===== src/rtl/program_memory_loader.sv =====
// Unified 32x16 program/data memory with a host loader FSM (IDLE/CLEAR/LOAD/RUN/ERROR).
// The memory port belongs to the loader until the program is in, then to the core.
module program_memory_loader #(
  parameter int DEPTH      = 32,
  parameter int ADDR_WIDTH = 5,
  parameter int DATA_WIDTH = 16
) (
  input  logic                  clock,
  input  logic                  reset_n,
  input  logic                  load_start,
  input  logic                  load_valid,
  input  logic [DATA_WIDTH-1:0] load_data,
  input  logic                  load_last,
  output logic                  load_ready,
  input  logic [ADDR_WIDTH-1:0] core_mem_addr,
  input  logic [DATA_WIDTH-1:0] core_mem_write_data,
  input  logic                  core_mem_write,
  output logic [DATA_WIDTH-1:0] core_mem_read_data,
  output logic                  start_execution,
  output logic [ADDR_WIDTH:0]   load_count,
  output logic                  load_error
);

  typedef enum logic [2:0] {
    S_IDLE,
    S_CLEAR,
    S_LOAD,
    S_RUN,
    S_ERROR
  } state_t;

  localparam logic [ADDR_WIDTH-1:0] LAST_ADDR = ADDR_WIDTH'(DEPTH - 1);
  localparam logic [ADDR_WIDTH-1:0] PTR_ONE   = ADDR_WIDTH'(1);
  localparam logic [ADDR_WIDTH:0]   CNT_ONE   = (ADDR_WIDTH + 1)'(1);

  state_t                r_state;
  state_t                w_state_nxt;
  logic [ADDR_WIDTH-1:0] r_ptr;
  logic [ADDR_WIDTH-1:0] w_ptr_nxt;
  logic [ADDR_WIDTH:0]   r_count;
  logic [ADDR_WIDTH:0]   w_count_nxt;
  logic                  r_load_ready;
  logic                  r_start_execution;
  logic                  r_load_error;
  logic                  w_accept;
  logic                  w_mem_we;
  logic [ADDR_WIDTH-1:0] w_mem_addr;
  logic [DATA_WIDTH-1:0] w_mem_wdata;
  logic [DATA_WIDTH-1:0] r_mem [DEPTH];

  assign w_accept = (r_state == S_LOAD) && load_valid && r_load_ready;

  // NOTE: every signal gets a default before the case, so no path leaves one unassigned and no latch is inferred.
  always_comb begin
    w_state_nxt = r_state;
    w_ptr_nxt   = r_ptr;
    w_count_nxt = r_count;
    w_mem_we    = 1'b0;
    w_mem_addr  = r_ptr;
    w_mem_wdata = '0;
    case (r_state)
      S_IDLE: begin
        if (load_start) begin
          w_state_nxt = S_CLEAR;
          w_ptr_nxt   = '0;
          w_count_nxt = '0;
        end
      end
      S_CLEAR: begin
        w_mem_we  = 1'b1;
        w_ptr_nxt = r_ptr + PTR_ONE;
        if (r_ptr == LAST_ADDR) begin
          w_state_nxt = S_LOAD;
          w_ptr_nxt   = '0;
          w_count_nxt = '0;
        end
      end
      S_LOAD: begin
        // A restart takes priority over a word offered in the same cycle.
        if (load_start) begin
          w_state_nxt = S_CLEAR;
          w_ptr_nxt   = '0;
          w_count_nxt = '0;
        end else if (w_accept) begin
          w_mem_we    = 1'b1;
          w_mem_wdata = load_data;
          w_ptr_nxt   = r_ptr + PTR_ONE;
          w_count_nxt = r_count + CNT_ONE;
          if (load_last) begin
            w_state_nxt = S_RUN;
          end else if (r_ptr == LAST_ADDR) begin
            w_state_nxt = S_ERROR;
          end
        end
      end
      S_RUN: begin
        if (load_start) begin
          w_state_nxt = S_CLEAR;
          w_ptr_nxt   = '0;
          w_count_nxt = '0;
        end else if (core_mem_write) begin
          w_mem_we    = 1'b1;
          w_mem_addr  = core_mem_addr;
          w_mem_wdata = core_mem_write_data;
        end
      end
      S_ERROR: begin
        if (load_start) begin
          w_state_nxt = S_CLEAR;
          w_ptr_nxt   = '0;
          w_count_nxt = '0;
        end
      end
      default: begin
        w_state_nxt = S_IDLE;
      end
    endcase
  end

  // NOTE: state registers use non-blocking assignments so every flop samples pre-edge values.
  always_ff @(posedge clock or negedge reset_n) begin
    if (!reset_n) begin
      r_state           <= S_IDLE;
      r_ptr             <= '0;
      r_count           <= '0;
      r_load_ready      <= 1'b0;
      r_start_execution <= 1'b0;
      r_load_error      <= 1'b0;
    end else begin
      r_state           <= w_state_nxt;
      r_ptr             <= w_ptr_nxt;
      r_count           <= w_count_nxt;
      r_load_ready      <= (w_state_nxt == S_LOAD);
      r_start_execution <= (w_state_nxt == S_RUN);
      r_load_error      <= (w_state_nxt == S_ERROR);
    end
  end

  // NOTE: the array has no reset; contents must survive reset_n and CLEAR handles initialisation.
  always_ff @(posedge clock) begin
    if (w_mem_we) begin
      r_mem[w_mem_addr] <= w_mem_wdata;
    end
  end

  assign core_mem_read_data = r_mem[core_mem_addr];
  assign load_ready         = r_load_ready;
  assign start_execution    = r_start_execution;
  assign load_error         = r_load_error;
  assign load_count         = r_count;

endmodule


===== config.mk =====
export PLATFORM = ihp-sg13g2
export DESIGN_NAME = program_memory_loader
export DESIGN_NICKNAME = d
export VERILOG_FILES = /design/src/rtl/program_memory_loader.sv
export SDC_FILE = /design/constraint.sdc
export NUM_CORES = 1
export LEC_CHECK = 0
export ABC_AREA = 1
export BUFFER_PORTS_ARGS = -buffer_cell sg13g2_buf_4
export CORE_ASPECT_RATIO = 0.5
export CORE_MARGIN = 20
export CORE_UTILIZATION = 57
export CTS_CLUSTER_SIZE = 4
export DETAILED_ROUTE_END_ITERATION = 6
export PLACE_DENSITY = 0.82
export SKIP_LAST_GASP = 1
export SLEW_MARGIN = 20
export SYNTH_ARGS = -nofsm -noshare
export SYNTH_HDL_FRONTEND = slang
export SYNTH_SLANG_ARGS = --single-unit

===== constraint.sdc =====
create_clock -name clock -period 1.4 [get_ports clock]
set_clock_uncertainty 0.05 [all_clocks]
set_input_delay 0.14 -clock clock [delete_from_list [all_inputs] [get_ports clock]]
set_output_delay 0.14 -clock clock [all_outputs]
set_load 0.05 [all_outputs]

===== ihp-sg13g2_excerpts/config.mk =====
# Excerpt of ihp-sg13g2/config.mk
# The design's config.mk overrides what is set with ?=.
export DONT_USE_CELLS += \
sg13g2_lgcp_1 \
sg13g2_sighold \
sg13g2_slgcp_1 \
sg13g2_dfrbp_2
export IO_PLACER_V ?= Metal2
export IO_PLACER_H ?= Metal3
export MIN_ROUTING_LAYER    ?= Metal2
export MAX_ROUTING_LAYER    ?= Metal5

===== ihp-sg13g2_excerpts/tech.lef =====
# Excerpt of ihp-sg13g2/lef/sg13g2_tech.lef
LAYER Metal1
  TYPE ROUTING ;
  DIRECTION HORIZONTAL ;
  PITCH 0.42 ;
  WIDTH 0.16 ;
END Metal1
LAYER Metal2
  TYPE ROUTING ;
  DIRECTION VERTICAL ;
  PITCH 0.48 ;
  WIDTH 0.20 ;
END Metal2
LAYER Metal3
  TYPE ROUTING ;
  DIRECTION HORIZONTAL ;
  PITCH 0.42 ;
  WIDTH 0.20 ;
END Metal3
LAYER Metal4
  TYPE ROUTING ;
  DIRECTION VERTICAL ;
  PITCH 0.48 ;
  WIDTH 0.20 ;
END Metal4
LAYER Metal5
  TYPE ROUTING ;
  DIRECTION HORIZONTAL ;
  PITCH 0.42 ;
  WIDTH 0.20 ;
END Metal5
# Excerpt of ihp-sg13g2/lef/sg13g2_stdcell.lef
SITE CoreSite
  CLASS CORE ;
  SIZE 0.48 BY 3.78 ;
END CoreSite

===== ihp-sg13g2_excerpts/setRC.tcl =====
# Excerpt of ihp-sg13g2/setRC.tcl
# kohm/um and pF/um, for estimates until the routed wires are extracted.
set_layer_rc -layer Metal2 -resistance 2.53519E-03 -capacitance 1.69121E-04
set_layer_rc -layer Metal3 -resistance 1.54329E-03 -capacitance 1.82832E-04
set_layer_rc -layer Metal4 -resistance 6.31424E-04 -capacitance 1.66454E-04
set_layer_rc -layer Metal5 -resistance 6.84051E-04 -capacitance 8.57431E-05
set_wire_rc -signal -resistance 2.07259E-03 -capacitance 1.73072E-04
set_wire_rc -clock -resistance 2.48603E-03 -capacitance 1.44812E-04

===== ihp-sg13g2_excerpts/cells.lib =====
/* An excerpt, not the whole library; the values are those that the flow read. Cells: for some kinds
   of gate, the type with the most instances after synthesis of the first run. Some cells of the
   worst setup path after layout of the first run are included. Delay tables are given for some arcs
   of that path, cut to the rows and columns near its slews and loads. Further tables are examples,
   with their first few index points only. Other cells, attributes and tables are omitted. */
/* ihp-sg13g2/lib/sg13g2_stdcell_typ_1p20V_25C.lib */
library (sg13g2_stdcell_typ_1p20V_25C) {
  delay_model : table_lookup;
  capacitive_load_unit (1,pf);
  leakage_power_unit : "1pW";
  time_unit : "1ns";
  voltage_unit : "1V";
  nom_temperature : 25;
  nom_voltage : 1.2;
  operating_conditions (sg13g2_stdcell_typ_1p20V_25C) {
    process : 1;
    temperature : 25;
    voltage : 1.2;
  }
  power_lut_template (POWER_7x7ds1) {
    variable_1 : input_transition_time;
    variable_2 : total_output_net_capacitance;
  }
  lu_table_template (TIMING_DELAY_7x7ds1) {
    variable_1 : input_net_transition;
    variable_2 : total_output_net_capacitance;
  }
  power_lut_template (passive_POWER_7x1ds1) {
    variable_1 : input_transition_time;
  }
  cell (sg13g2_buf_1) {
    area : 7.2576;
    pin (X) {
      direction : "output";
      function : "A";
      timing () {
        related_pin : "A";
        timing_sense : positive_unate;
        timing_type : combinational;
        cell_fall (TIMING_DELAY_7x7ds1) {
          index_1 ("0.0966, 0.174");
          index_2 ("0.001, 0.0234");
          values ( \
            "0.0854813, 0.142136", \
            "0.105421, 0.163464" \
          );
        }
      }
    }
    pin (A) {
      direction : "input";
      capacitance : 0.00226339;
    }
  }
  cell (sg13g2_dfrbpq_1) {
    area : 48.9888;
    cell_leakage_power : 510.516;
    pin (Q) {
      direction : "output";
      function : "IQ";
    }
    pin (CLK) {
      direction : "input";
      capacitance : 0.00276968;
      internal_power () {
        rise_power (passive_POWER_7x1ds1) {
          index_1 ("0.0186, 0.0966, 0.174");
          values ( \
            "0.0110468, 0.0106605, 0.0106869" \
          );
        }
      }
    }
    pin (D) {
      direction : "input";
      capacitance : 0.00141962;
    }
    pin (RESET_B) {
      direction : "input";
      capacitance : 0.00508666;
    }
    ff (IQ,IQN) {
      clear : "RESET_B'";
      clocked_on : "CLK";
      next_state : "D";
    }
  }
  cell (sg13g2_dfrbpq_2) {
    area : 50.8032;
    pin (Q) {
      direction : "output";
      function : "IQ";
      timing () {
        related_pin : "CLK";
        timing_sense : non_unate;
        timing_type : rising_edge;
        cell_fall (TIMING_DELAY_7x7ds1) {
          index_1 ("0.0186, 0.0966, 0.174");
          index_2 ("0.001, 0.0468");
          values ( \
            "0.166796, 0.229169", \
            "0.204373, 0.266674", \
            "0.229688, 0.291984" \
          );
        }
      }
    }
    pin (CLK) {
      direction : "input";
      capacitance : 0.00277906;
    }
    pin (D) {
      direction : "input";
      capacitance : 0.00142328;
    }
    pin (RESET_B) {
      direction : "input";
      capacitance : 0.00513072;
    }
    ff (IQ,IQN) {
      clear : "RESET_B'";
      clocked_on : "CLK";
      next_state : "D";
    }
  }
  cell (sg13g2_inv_8) {
    area : 18.144;
    pin (Y) {
      direction : "output";
      function : "!(A)";
      timing () {
        related_pin : "A";
        timing_sense : negative_unate;
        timing_type : combinational;
        cell_rise (TIMING_DELAY_7x7ds1) {
          index_1 ("0.0186, 0.0966");
          index_2 ("0.001, 0.1872");
          values ( \
            "0.0163317, 0.0846279", \
            "0.0300496, 0.127015" \
          );
        }
      }
    }
    pin (A) {
      direction : "input";
      capacitance : 0.0224507;
    }
  }
  cell (sg13g2_nand2_1) {
    area : 7.2576;
    pin (Y) {
      direction : "output";
      function : "!(A*B)";
      timing () {
        related_pin : "A";
        timing_sense : negative_unate;
        timing_type : combinational;
        cell_rise (TIMING_DELAY_7x7ds1) {
          index_1 ("0.0186, 0.0966, 0.174");
          index_2 ("0.001, 0.0234, 0.039");
          values ( \
            "0.022718, 0.0868603, 0.130096", \
            "0.0437056, 0.129513, 0.174291", \
            "0.0541793, 0.163308, 0.213434" \
          );
        }
      }
    }
    pin (A) {
      direction : "input";
      capacitance : 0.00288593;
    }
    pin (B) {
      direction : "input";
      capacitance : 0.00297812;
    }
  }
  cell (sg13g2_nand2_2) {
    area : 10.8864;
    pin (Y) {
      direction : "output";
      function : "!(A*B)";
      timing () {
        related_pin : "A";
        timing_sense : negative_unate;
        timing_type : combinational;
        cell_rise (TIMING_DELAY_7x7ds1) {
          index_1 ("0.0186, 0.0966, 0.174");
          index_2 ("0.001, 0.0468");
          values ( \
            "0.0204448, 0.0866931", \
            "0.0389719, 0.129352", \
            "0.0479238, 0.162963" \
          );
        }
        cell_fall (TIMING_DELAY_7x7ds1) {
          index_1 ("0.0186, 0.0966, 0.174");
          index_2 ("0.001, 0.0468");
          values ( \
            "0.027759, 0.128487", \
            "0.0486642, 0.169885", \
            "0.0604594, 0.205843" \
          );
        }
      }
    }
    pin (A) {
      direction : "input";
      capacitance : 0.00559162;
    }
    pin (B) {
      direction : "input";
      capacitance : 0.00571313;
    }
  }
  cell (sg13g2_nand3_1) {
    area : 9.072;
    cell_leakage_power : 87.1848;
    pin (Y) {
      direction : "output";
      function : "!(A*B*C)";
      internal_power () {
        related_pin : "C";
        rise_power (POWER_7x7ds1) {
          index_1 ("0.0186, 0.0966");
          index_2 ("0.001, 0.0234");
          values ( \
            "0.00232837, 0.00234017", \
            "0.00211818, 0.00223454" \
          );
        }
      }
    }
    pin (A) {
      direction : "input";
      capacitance : 0.00287977;
    }
    pin (B) {
      direction : "input";
      capacitance : 0.00300949;
    }
    pin (C) {
      direction : "input";
      capacitance : 0.00297917;
    }
  }
  cell (sg13g2_nor2_1) {
    area : 7.2576;
    cell_leakage_power : 82.9235;
    pin (Y) {
      direction : "output";
      function : "!(A+B)";
    }
    pin (A) {
      direction : "input";
      capacitance : 0.00304068;
    }
    pin (B) {
      direction : "input";
      capacitance : 0.00291906;
    }
  }
  cell (sg13g2_nor2_2) {
    area : 10.8864;
    pin (Y) {
      direction : "output";
      function : "!(A+B)";
      timing () {
        related_pin : "B";
        timing_sense : negative_unate;
        timing_type : combinational;
        cell_rise (TIMING_DELAY_7x7ds1) {
          index_1 ("0.0186, 0.0966, 0.174, 0.3294");
          index_2 ("0.001, 0.0234, 0.039, 0.0648");
          values ( \
            "0.0310609, 0.0993172, 0.144975, 0.219761", \
            "0.0515849, 0.133242, 0.179925, 0.255235", \
            "0.062146, 0.161613, 0.212425, 0.289809", \
            "0.0767924, 0.204997, 0.266687, 0.354271" \
          );
        }
      }
    }
    pin (A) {
      direction : "input";
      capacitance : 0.00580332;
    }
    pin (B) {
      direction : "input";
      capacitance : 0.00560432;
    }
  }
}

# Use of the excerpt's cells after synthesis of the first run
[synth_cell_usage] cell_type="nand3_1" n=758 area_um2=6876.6
[synth_cell_usage] cell_type="nand2_1" n=670 area_um2=4862.6
[synth_cell_usage] cell_type="nand2_2" n=647 area_um2=7043.5
[synth_cell_usage] cell_type="dfrbpq_1" n=528 area_um2=25866.1
[synth_cell_usage] cell_type="nor2_1" n=125 area_um2=907.2
[synth_cell_usage] cell_type="buf_1" n=79 area_um2=573.4
[synth_cell_usage] cell_type="nor2_2" n=7 area_um2=76.2
[synth_cell_usage] cell_type="inv_8" n=1 area_um2=18.1
[synth_cell_usage] cell_type="types not in the excerpt (19)" n=919 area_um2=12854.9
[synth_cell_usage] cell_type="total" n=3734 area_um2=59078.6

# Cell delays on the worst setup path of the routed design of the first run
# With extracted wires. A load is pins plus wire; the timer also models wire resistance, so a delay can differ from the table's value at that load.
[layout_path_start] kind="register -> register" launch_clk_at_ns=0.3965
[layout_path_arcs] cell_type="dfrbpq_2" pins="CLK->Q" edges="rise->fall" wire_delay_in_ns=0.0000 in_slew_ns=0.0202 fanout=2 output_load_pF=0.0256 cell_delay_ns=0.2007 out_arrival_ns=0.5972
[layout_path_arcs] cell_type="buf_8" pins="A->X" edges="fall->fall" wire_delay_in_ns=0.0007 in_slew_ns=0.0519 fanout=2 output_load_pF=0.0307 cell_delay_ns=0.0892 out_arrival_ns=0.6871
[layout_path_arcs] cell_type="inv_8" pins="A->Y" edges="fall->rise" wire_delay_in_ns=0.0006 in_slew_ns=0.0274 fanout=2 output_load_pF=0.0161 cell_delay_ns=0.0236 out_arrival_ns=0.7114
[layout_path_arcs] cell_type="nand2_2" pins="A->Y" edges="rise->fall" wire_delay_in_ns=0.0002 in_slew_ns=0.0172 fanout=3 output_load_pF=0.0359 cell_delay_ns=0.1035 out_arrival_ns=0.8151
[layout_path_arcs] cell_type="nor2_2" pins="B->Y" edges="fall->rise" wire_delay_in_ns=0.0003 in_slew_ns=0.1182 fanout=2 output_load_pF=0.0269 cell_delay_ns=0.1515 out_arrival_ns=0.9670
[layout_path_arcs] cell_type="buf_8" pins="A->X" edges="rise->rise" wire_delay_in_ns=0.0009 in_slew_ns=0.1343 fanout=5 output_load_pF=0.0410 cell_delay_ns=0.1216 out_arrival_ns=1.0895
[layout_path_arcs] cell_type="buf_8" pins="A->X" edges="rise->rise" wire_delay_in_ns=0.0005 in_slew_ns=0.0374 fanout=2 output_load_pF=0.0112 cell_delay_ns=0.0690 out_arrival_ns=1.1590
[layout_path_arcs] cell_type="nand3_1" pins="A->Y" edges="rise->fall" wire_delay_in_ns=0.0001 in_slew_ns=0.0200 fanout=1 output_load_pF=0.0083 cell_delay_ns=0.0888 out_arrival_ns=1.2479
[layout_path_arcs] cell_type="nand2_2" pins="A->Y" edges="fall->rise" wire_delay_in_ns=0.0001 in_slew_ns=0.1036 fanout=1 output_load_pF=0.0119 cell_delay_ns=0.0617 out_arrival_ns=1.3097
[layout_path_arcs] cell_type="nand2_2" pins="A->Y" edges="rise->fall" wire_delay_in_ns=0.0003 in_slew_ns=0.0480 fanout=2 output_load_pF=0.0241 cell_delay_ns=0.0900 out_arrival_ns=1.4000
[layout_path_arcs] cell_type="nor2_2" pins="B->Y" edges="fall->rise" wire_delay_in_ns=0.0007 in_slew_ns=0.0847 fanout=3 output_load_pF=0.0314 cell_delay_ns=0.1514 out_arrival_ns=1.5521
[layout_path_arcs] cell_type="buf_8" pins="A->X" edges="rise->rise" wire_delay_in_ns=0.0008 in_slew_ns=0.1465 fanout=7 output_load_pF=0.1116 cell_delay_ns=0.1491 out_arrival_ns=1.7019
[layout_path_arcs] cell_type="buf_8" pins="A->X" edges="rise->rise" wire_delay_in_ns=0.0026 in_slew_ns=0.0717 fanout=6 output_load_pF=0.0572 cell_delay_ns=0.1030 out_arrival_ns=1.8076
[layout_path_arcs] cell_type="nand2_2" pins="A->Y" edges="rise->fall" wire_delay_in_ns=0.0020 in_slew_ns=0.0423 fanout=4 output_load_pF=0.0464 cell_delay_ns=0.1395 out_arrival_ns=1.9491
[layout_path_arcs] cell_type="buf_1" pins="A->X" edges="fall->fall" wire_delay_in_ns=0.0010 in_slew_ns=0.1463 fanout=2 output_load_pF=0.0204 cell_delay_ns=0.1480 out_arrival_ns=2.0980
[layout_path_arcs] cell_type="nand2_1" pins="A->Y" edges="fall->rise" wire_delay_in_ns=0.0004 in_slew_ns=0.0734 fanout=1 output_load_pF=0.0079 cell_delay_ns=0.0617 out_arrival_ns=2.1602
[layout_path_arcs] cell_type="nand2_1" pins="A->Y" edges="rise->fall" wire_delay_in_ns=0.0001 in_slew_ns=0.0501 fanout=1 output_load_pF=0.0107 cell_delay_ns=0.0832 out_arrival_ns=2.2435
[layout_path_end] arrival_time_ns=2.2436 t_required_ns=1.6257 path_slack_ns=-0.6179

==> flow_summary.yaml, run 1 <==
synthesis:
  ys_seq_area_share_pct: 43.8
  synthCells: 3734
  synthesis.area_um2: 59100
  netlist-cell-type-count: 27
  ys.flop_type: "dfrbpq_1"
  synth_seq_cells: 528
  syn-mean-instance-area_um2: 15.8
  synth_warnings: 1
global_routing:
  grt_pass1_vias: 34200
  globalRouteOverflowTotal: 0
  grt_max_degree: 17
  grt_pass1_wl_um: 296000
  grt_usage_pct: 19.6
  antenna_found_initial: 0
pwr:
  combPwrFrac_pct: 24.9
  seqPwrFrac_pct: 32.6
  p_leak_nw: 2460
  pwr_density_cell_nw_per_um2: 790
  swShare_pct: 26.3
  pwr-share-clk_pct: 42.6
  ir_worst_vdd_v: 0.0190
  internal-power_mw: 47.4
  p_switching_mw: 16.9
  power.total_mw: 64.3
status:
  outcome: "finished with violations"
  violations: "max-fanout violations, negative setup slack"
hold_path:
  hold_start: "load_start"
  holdPathEnd: "load_count[3]"
  hp-class: "in2reg"
  hold_depth: 5
cells_and_area:
  fin_nets: 5029
  final_common_cell: "nand2_2"
  n_antenna_cell: 0
  seqCellArea_um2: 25900
  most-common-layout-cells: "nand2_2, nand3_1, tiehi"
  area_delta_synth_final_pct: 37.8
  fin_cells: 4991
  final.fill_count: 2355
  multi_input_area_um2: 26000
  drive_gt1_share_pct: 38.3
sta:
  rsz0062_at_grt: "yes"
  finalMaxSlewViolations: 0
  period_minus_slack_ns: 2.02
  setup_violations: 543
  hold_viol: 0
  period_share_pct: 144
  drv_fanout: 1
  fin_ws_ns: -0.618
  final.setup.tns_ns: -269.29
  max_freq_mhz: 496
  worst_pin_slew_ns: 0.347
  slew_headroom_pct: 86.2
clocking:
  clock-sinks: 528
  path_clk_slew_ns: 0.02
  cts_tree: "built"
  max-clock-path-buffers: 4
  clockRootBuffer: "buf_16"
  clock_latency_ns: 0.40
  cts_made_buffers: 181
  h-tree-depth: 5
worst_setup_path:
  end_kind: "register"
  ff2ff_setup_slack_ns: -0.62
  crit_path_start: "load_error"
  r2r-end: "r_mem[8][0]"
  worstPathRequired_ns: 1.63
  cp.arrival_ns: 2.24
  start_kind: "register"
  rr_worst_depth: 16
  cp_max_fo: 7
  r2r-start: "load_error"
  criticalPathCategory: "reg2reg"
floorplanning:
  rows: 59
  die-area_um2: 133000
  io_pins: 68
  start_util_pct: 58.2
  placeableCoreArea_um2: 101000
  tap_cells: 0
  die_h_um: 268
  die_w_um: 495
place:
  gp_congestion: 0.490
  port_buffers: 67
  hpwl_um: 103000
  dp.cells: 4672
detailed_routing:
  drt-vias-per-instance: 7.94
  drcViolationCount: 0
  wl_um: 244000
  wl_per_cell_um: 48.9
  drtAntennaViolNets: 0
  dr.pass1.iters: 5
  drt_iter0_markers: 6976
  vias: 39600
job:
  drv_cap: 0
timing repair:
action | in CTS | in global routing
resized for setup | 421 | 369
endpoints found under the hold margin | 9 | 0
endpoints found under the setup margin | 528 | 542
pin swaps | 252 | 205
hold buffers | 2 | 0
setup buffers | 80 | 93
power by group through the flow:
stage / Clock [mW] / Sequential (mW) / Combinational (mW)
after floorplan: 0 / 21.0 / 9.59
after global placement: 0 / 21.0 / 10.1
after detailed placement: 0 / 21.0 / 10.4
after CTS: 26.1 / 20.9 / 12.7
after global routing: 27.6 / 20.9 / 16.0
final: 27.4 / 20.9 / 16.0
worst max-delay path: stages (launching register included):
cell and delay [ns]:
dfrbpq_2 0.20, buf_8 0.09, inv_8 0.02, nand2_2 0.10
nor2_2 0.15, buf_8 0.12, buf_8 0.07, nand3_1 0.09
nand2_2 0.06, nand2_2 0.09, nor2_2 0.15, buf_8 0.15
buf_8 0.10, nand2_2 0.14, buf_1 0.15, nand2_1 0.06
nand2_1 0.08
logic make-up (layout without fill, tap and decap cells):
kind of cell    count (synthesis)  count (layout)  synth area share (%)
simple gates                 2507            2507                  38.6
compound gates                201             201                  3.09
xor+xnor                        1               1                0.0246
buf+inv                       496            1242                  14.5
flops                         528             528                  43.8
other cells                     1             512                0.0123
worst max path at each step:
stage	slack, ns	to	cells after the start
finish	-0.62	r_mem[8][0]	16
CTS	-0.34	core_mem_read_data[7]	9
floorplan	-0.09	r_mem[15][5]	14
global placement	-0.34	r_mem[17][3]	13
detailed placement	-0.40	core_mem_read_data[5]	13
global route	-0.67	r_mem[18][6]	17
layout make-up:
cell class	count	share of cell area (%)
Clock buffer	188	10.3
Inverter	118	0.842
Multi-Input combinational cell	2709	31.9
Sequential cell	528	31.8
Tie cell	512	4.56
Timing Repair Buffer	936	20.5
routing by layer:
layer | up-vias | GRT usage [%] | wire length [µm]
Metal1 | 14400 | - | -
Metal2 | 18100 | 46.3 | 89400
Metal4 | 724 | 8.16 | 63100
Metal5 | - | 0.384 | 4960
Metal3 | 6345 | 26.2 | 86700
Yosys cell counts, types with 7 or more instances:
library cell	number	area [µm²]
nand3_1	758	6880
buf_2	66	599
buf_4	59	856
nor2_1	125	907
buf_16	81	3670
nand2_2	647	7040
inv_1	113	615
nand2_1	670	4860
nor2b_1	12	109
buf_1	79	573
o21ai_1	93	844
dfrbpq_1	528	25900
a21oi_1	106	962
nand2b_1	179	1620
nand3b_1	82	1040
nor3_1	23	209
nor2_2	7	76.2
buf_8	93	2190
through the flow:
step / area [µm²] / hold slack (ns) / util, % / setup WS [ns]
finish: 81400 / 0.114 / 80.2 / -0.618
global route: 81400 / 0.0542 / 80.2 / -0.667
CTS: 78800 / 0.0133 / 77.6 / -0.335
detailed placement: 66700 / 0.225 / 65.8 / -0.405
global placement: 66700 / 0.223 / 65.7 / -0.343
floorplan: 63100 / 0.187 / - / -0.0910
registers in the layout, indices dropped and copies added (netlist names):
name	cells
r_state	2
r_ptr	5
start_execution	1
load_error	1
load_count	6
load_ready	1
r_mem	512
Power figures use the tool's default switching activity.
==> run 2: changes to the inputs <==
--- a/constraint.sdc
+++ b/constraint.sdc
@@ -4,2 +4,2 @@
 set_output_delay 0.14 -clock clock [all_outputs]
-set_load 0.05 [all_outputs]
+set_load 0.005 [all_outputs]
==> run 2 against run 1 <==
Net effect: the flow still finishes with violations (max-fanout violations, negative setup slack); sequential share of layout area grew 0.44 points; worst hold slack lost 0.018 ns; wire length shrank 2.7%; final area shrank 1.4%; non-clock buffer count shrank 25; die area is the same; sequential power is essentially flat; combinational power is essentially flat; clock power is essentially flat; largest cell class is now flip-flops and latches; largest power group unchanged; highest routed layer unchanged.
==> flow_summary.yaml, run 2 (synthesized netlist as in run 1, its figures left out) <==
status:
  outcome: "finished with violations"
  violations: "max-fanout violations, negative setup slack"
sta:
  setup_violations: 539
  fin_ws_ns: -0.499
  max_freq_mhz: 527
  period_minus_slack_ns: 1.90
  worst_hold_slack_ns: 0.0968
  slew_headroom_pct: 86.5
  final.setup.tns_ns: -196.01
  period_share_pct: 136
  hold_viol: 0
  rsz0062_at_grt: "yes"
  finalMaxSlewViolations: 0
  worst_pin_slew_ns: 0.338
  drv_fanout: 2
worst_setup_path:
  r2r-start: "load_error"
  end_kind: "primary output"
  crit_path_start: "r_mem[31][6]"
  rr_worst_depth: 15
  start_kind: "register"
  cp.arrival_ns: 1.71
  criticalPathCategory: "reg2out"
  worstPathRequired_ns: 1.21
  crit_end: "core_mem_read_data[6]"
  r2r-end: "r_mem[9][5]"
  ff2ff_setup_slack_ns: -0.49
  cp_max_fo: 2
pwr:
  power.total_mw: 64.0
  pwr_density_cell_nw_per_um2: 798
  p_leak_nw: 2480
  ir_worst_vdd_v: 0.0231
place:
  gp_congestion: 0.509
  port_buffers: 67
  hpwl_um: 104000
  dpl_worst_slack_ns: -0.618
detailed_routing:
  drcViolationCount: 0
  wl_per_cell_um: 47.8
  drt-vias-per-instance: 7.84
  vias: 38900
  drt_iter0_markers: 6883
  wl_um: 238000
  dr.pass1.iters: 6
  drtAntennaViolNets: 0
floorplanning:
  die_h_um: 268
  die-area_um2: 133000
  die_w_um: 495
  placeableCoreArea_um2: 101000
  start_util_pct: 58.2
  io_pins: 68
  tap_cells: 0
  rows: 59
cells_and_area:
  final_common_cell: "nand2_2"
  area_delta_synth_final_pct: 35.8
  largest_register_ffs: 512
  fin_nets: 5004
  most-common-layout-cells: "nand2_2, nand3_1, tiehi"
  drive_gt1_share_pct: 37.4
  top_register: "r_mem"
global_routing:
  grtUsagemetal3_pct: 26.6
  busiest_layer: "Metal2"
  use_metal2_pct: 46.1
  antenna_found_initial: 1
  metal4_usage_pct: 8.22
  grt_pass1_vias: 34500
  globalRouteOverflowTotal: 0
  grt_usage_pct: 19.6
  grt_max_degree: 17
  grt_pass1_wl_um: 297000
hold_path:
  hp-class: "in2reg"
  hold_start: "load_start"
clocking:
  max-clock-path-buffers: 4
  path_clk_slew_ns: 0.02
  clock_latency_ns: 0.39
  cts_made_buffers: 181
  h-tree-depth: 5
  cts_tree: "built"
  clockRootBuffer: "buf_16"
  clock-sinks: 528
job:
  drv_cap: 0
-- run 2: cell types whose count changed in the layout (fill, tap and decap cells not counted), moves of 7 or more --
cell	before	now
dfrbpq_2	31	23
inv_1	104	111
buf_2	128	143
buf_1	265	243
nand2_1	357	380
nand2_2	960	937
dfrbpq_1	497	505
buf_16	271	248
-- run 2: worst max-delay path, stage by stage, from the launching register on --
cell      delay [ns]
dfrbpq_1        0.23
nor2_1          0.10
nor3_1          0.15
nand2b_1        0.14
nand3_1         0.21
nand2_2         0.15
nand2_1         0.13
nand2_1         0.09
buf_4           0.12
-- run 2: per-layer routing --
metal	wire length, µm	share of wire, %
Metal2	88000	37
Metal3	84600	36
Metal4	60700	26
Metal5	4210	1.8
-- run 2: how the worst min path moves through the flow --
stage | to | slack, ns | cells after the start
after floorplan | load_count[0] | 0.19 | 0
after global placement | r_mem[13][4] | 0.22 | 2
after CTS | load_count[0] | 0.004 | 5
after global routing | load_count[0] | 0.03 | 5
final | load_count[0] | 0.1 | 5
after detailed placement | r_mem[12][10] | 0.23 | 2
-- run 2: area by class of cell --
cell class | instances | area (µm²)
Clock buffer | 188 | 8410
Fill cell | 2554 | 21200
Inverter | 118 | 670
Tie cell | 512 | 3720
Timing Repair Buffer | 911 | 15700
Sequential cell | 528 | 25900
Multi-Input combinational cell | 2709 | 25800
Antenna cell | 1 | 5.44
-- run 2: per-stage QoR --
step / utilization, % / cells / cell area (µm²)
after floorplan: - / 4245 / 62800
after global placement: 66.0 / 4677 / 67000
after detailed placement: 66.0 / 4683 / 67000
after CTS: 77.0 / 4932 / 78200
after global routing: 79.1 / 4966 / 80200
final: 79.1 / 4967 / 80300
-- run 2: power breakdown --
group	total [mW]	switching [mW]	internal (mW)
registers	20.9	0.144	20.8
clock network	27.2	7.97	19.2
logic	15.9	8.54	7.38
total	64.0	16.7	47.4
-- run 2: timing repair --
item / 4_1_cts / 5_1_grt
hold buffers: 2 / 0
pin swaps: 76 / 123
gates resized for setup: 349 / 319
endpoints found under the hold margin: 13 / 0
setup buffers: 65 / 57
endpoints found under the setup margin: 530 / 544
==> run 3: changes to the inputs <==
--- a/config.mk
+++ b/config.mk
@@ -20 +20,2 @@
 export SYNTH_SLANG_ARGS = --single-unit
+export TNS_END_PERCENT = 5
==> constraint.sdc (replaced) <==
create_clock -name clock -period 1.4 [get_ports clock]
set_clock_uncertainty 0.05 [all_clocks]
set_input_delay 0.07 -clock clock [delete_from_list [all_inputs] [get_ports clock]]
set_output_delay 0.07 -clock clock [all_outputs]
set_load 0.005 [all_outputs]
==> run 3 against run 2 <==
Net effect: core utilization is 2.9 points lower; wire length is 9.2% lower; die area stayed put; cell count is 0.28% lower; critical endpoint is now r_mem[30][13]; the flow still finishes with violations (max-fanout violations, negative setup slack); clock power hardly changed; clock-buffer cell count stayed put.
==> flow_summary.yaml, run 3 (synthesized netlist as in run 1, its figures left out) <==
status:
  outcome: "finished with violations"
  violations: "max-fanout violations, negative setup slack"
sta:
  max_freq_mhz: 503
  hold_viol: 0
  finalMaxSlewViolations: 0
  worst_pin_slew_ns: 0.445
  slew_headroom_pct: 82.2
  fin_ws_ns: -0.586
  drv_fanout: 1
  period_minus_slack_ns: 1.99
  setup_violations: 528
  period_share_pct: 142
  rsz0062_at_grt: "yes"
  worst_hold_slack_ns: 0.0695
pwr:
  combPwrFrac_pct: 22.6
  p_switching_mw: 15.5
  ir_worst_vdd_v: 0.0189
  swShare_pct: 25.1
  pwr-share-clk_pct: 43.6
  p_leak_nw: 2510
  pwr_density_cell_nw_per_um2: 798
  internal-power_mw: 46.2
  seqPwrFrac_pct: 33.9
floorplanning:
  placeableCoreArea_um2: 101000
  tap_cells: 0
  rows: 59
  die-area_um2: 133000
  start_util_pct: 58.2
  die_w_um: 495
  die_h_um: 268
  io_pins: 68
worst_setup_path:
  end_kind: "register"
  criticalPathCategory: "reg2reg"
  worstPathRequired_ns: 1.62
  start_kind: "register"
  cp_max_fo: 8
  cp.arrival_ns: 2.20
global_routing:
  grt_max_degree: 17
  globalRouteOverflowTotal: 0
  grt_usage_pct: 18.0
  antenna_found_initial: 0
  grt_pass1_wl_um: 276000
  grt_pass1_vias: 33100
cells_and_area:
  fin_nets: 4991
  area_delta_synth_final_pct: 30.8
  top_register: "r_mem"
  fin_cells: 4953
  largest_register_ffs: 512
  most-common-layout-cells: "nand3_1, nand2_2, nand2_1"
  drive_gt1_share_pct: 31.3
  final.fill_count: 3028
  final_common_cell: "nand3_1"
  multi_input_area_um2: 25000
  fin_util_pct: 76.2
  seqCellArea_um2: 25900
  n_antenna_cell: 0
place:
  gp_congestion: 0.483
  port_buffers: 67
  dpl_worst_slack_ns: -0.370
  hpwl_um: 102000
  dp.cells: 4696
clocking:
  max-clock-path-buffers: 4
  cts_made_buffers: 181
  clockRootBuffer: "buf_16"
  h-tree-depth: 5
  cts_tree: "built"
  path_clk_slew_ns: 0.02
  clock-sinks: 528
  clock_latency_ns: 0.39
detailed_routing:
  wl_um: 216000
  vias: 37400
  wl_per_cell_um: 43.6
  dr.pass1.iters: 6
  drt_iter0_markers: 5666
  drtAntennaViolNets: 0
  drcViolationCount: 0
  drt-vias-per-instance: 7.55
hold_path:
  hp-class: "in2reg"
job:
  drv_cap: 0
## run 3: cell count changes in the layout (fill, tap and decap cells not counted), sizes merged
| cell | delta |
|---|---|
| antennanp | -1 |
| dlygate4sd3 | +4 |
| buf | -17 |
## run 3: per-stage QoR
stage,instance area [µm²],power [mW],setup TNS [ns]
4_1_cts,76400,59.0,-115.13
5_1_grt,77300,62.2,-211.15
2_1_floorplan,62800,30.2,-0.591
6_report,77300,61.7,-170.04
3_3_place_gp,66800,31.9,-111.71
3_5_place_dp,66900,32.1,-134.21
## run 3: worst paths after layout
kind	from	to	slack (ns)	cells past startpoint
max	load_error	r_mem[30][13]	-0.59	12
min	core_mem_write_data[14]	r_mem[14][14]	0.07	6
max reg2reg	load_error	r_mem[30][13]	-0.59	12
min reg2reg	r_mem[25][5]	r_mem[25][5]	0.23	2
max in group asynchronous	reset_n	r_ptr[4]	0.82	3
min in group asynchronous	reset_n	start_execution	0.19	2
## run 3: power by group through the flow
stage               Sequential (mW)  Clock (mW)  Combinational, mW
floorplan                      21.0           0               9.27
global placement               21.0           0               10.9
detailed placement             21.0           0               11.1
CTS                            20.9        26.1               12.0
global route                   20.9        27.2               14.1
finish                         20.9        26.9               13.9
## run 3: final cells by class
type | instances | area share (%)
multi-input cells | 2709 | 32.3
clock buffers | 188 | 10.9
inverters | 118 | 0.864
flip-flops and latches | 528 | 33.5
tie cells | 512 | 4.81
repair buffers | 898 | 17.7
## run 3: metal layers
metal	GRT usage, %	routed length, µm
Metal5	0.275	4730
Metal4	5.53	48600
Metal3	25.4	78700
Metal2	43.0	83800
## run 3: critical path, cell delays in order (launching register included)
cell,delay [ns]
dfrbpq_2,0.21
inv_8,0.03
nand2_2,0.08
buf_8,0.10
nor3_2,0.11
nand2_2,0.14
buf_8,0.13
buf_8,0.08
o21ai_1,0.33
buf_4,0.25
buf_1,0.12
nand3_1,0.16
nand2_2,0.07
## run 3: repair_timing
| item | 4_1_cts | 5_1_grt |
|---|---|---|
| endpoints found under the hold margin | 17 | 0 |
| pin swaps | 35 | 64 |
| setup buffers | 47 | 30 |
| hold buffers | 6 | 0 |
| setup endpoints to repair | 528 | 544 |
| gates resized for setup | 103 | 98 |
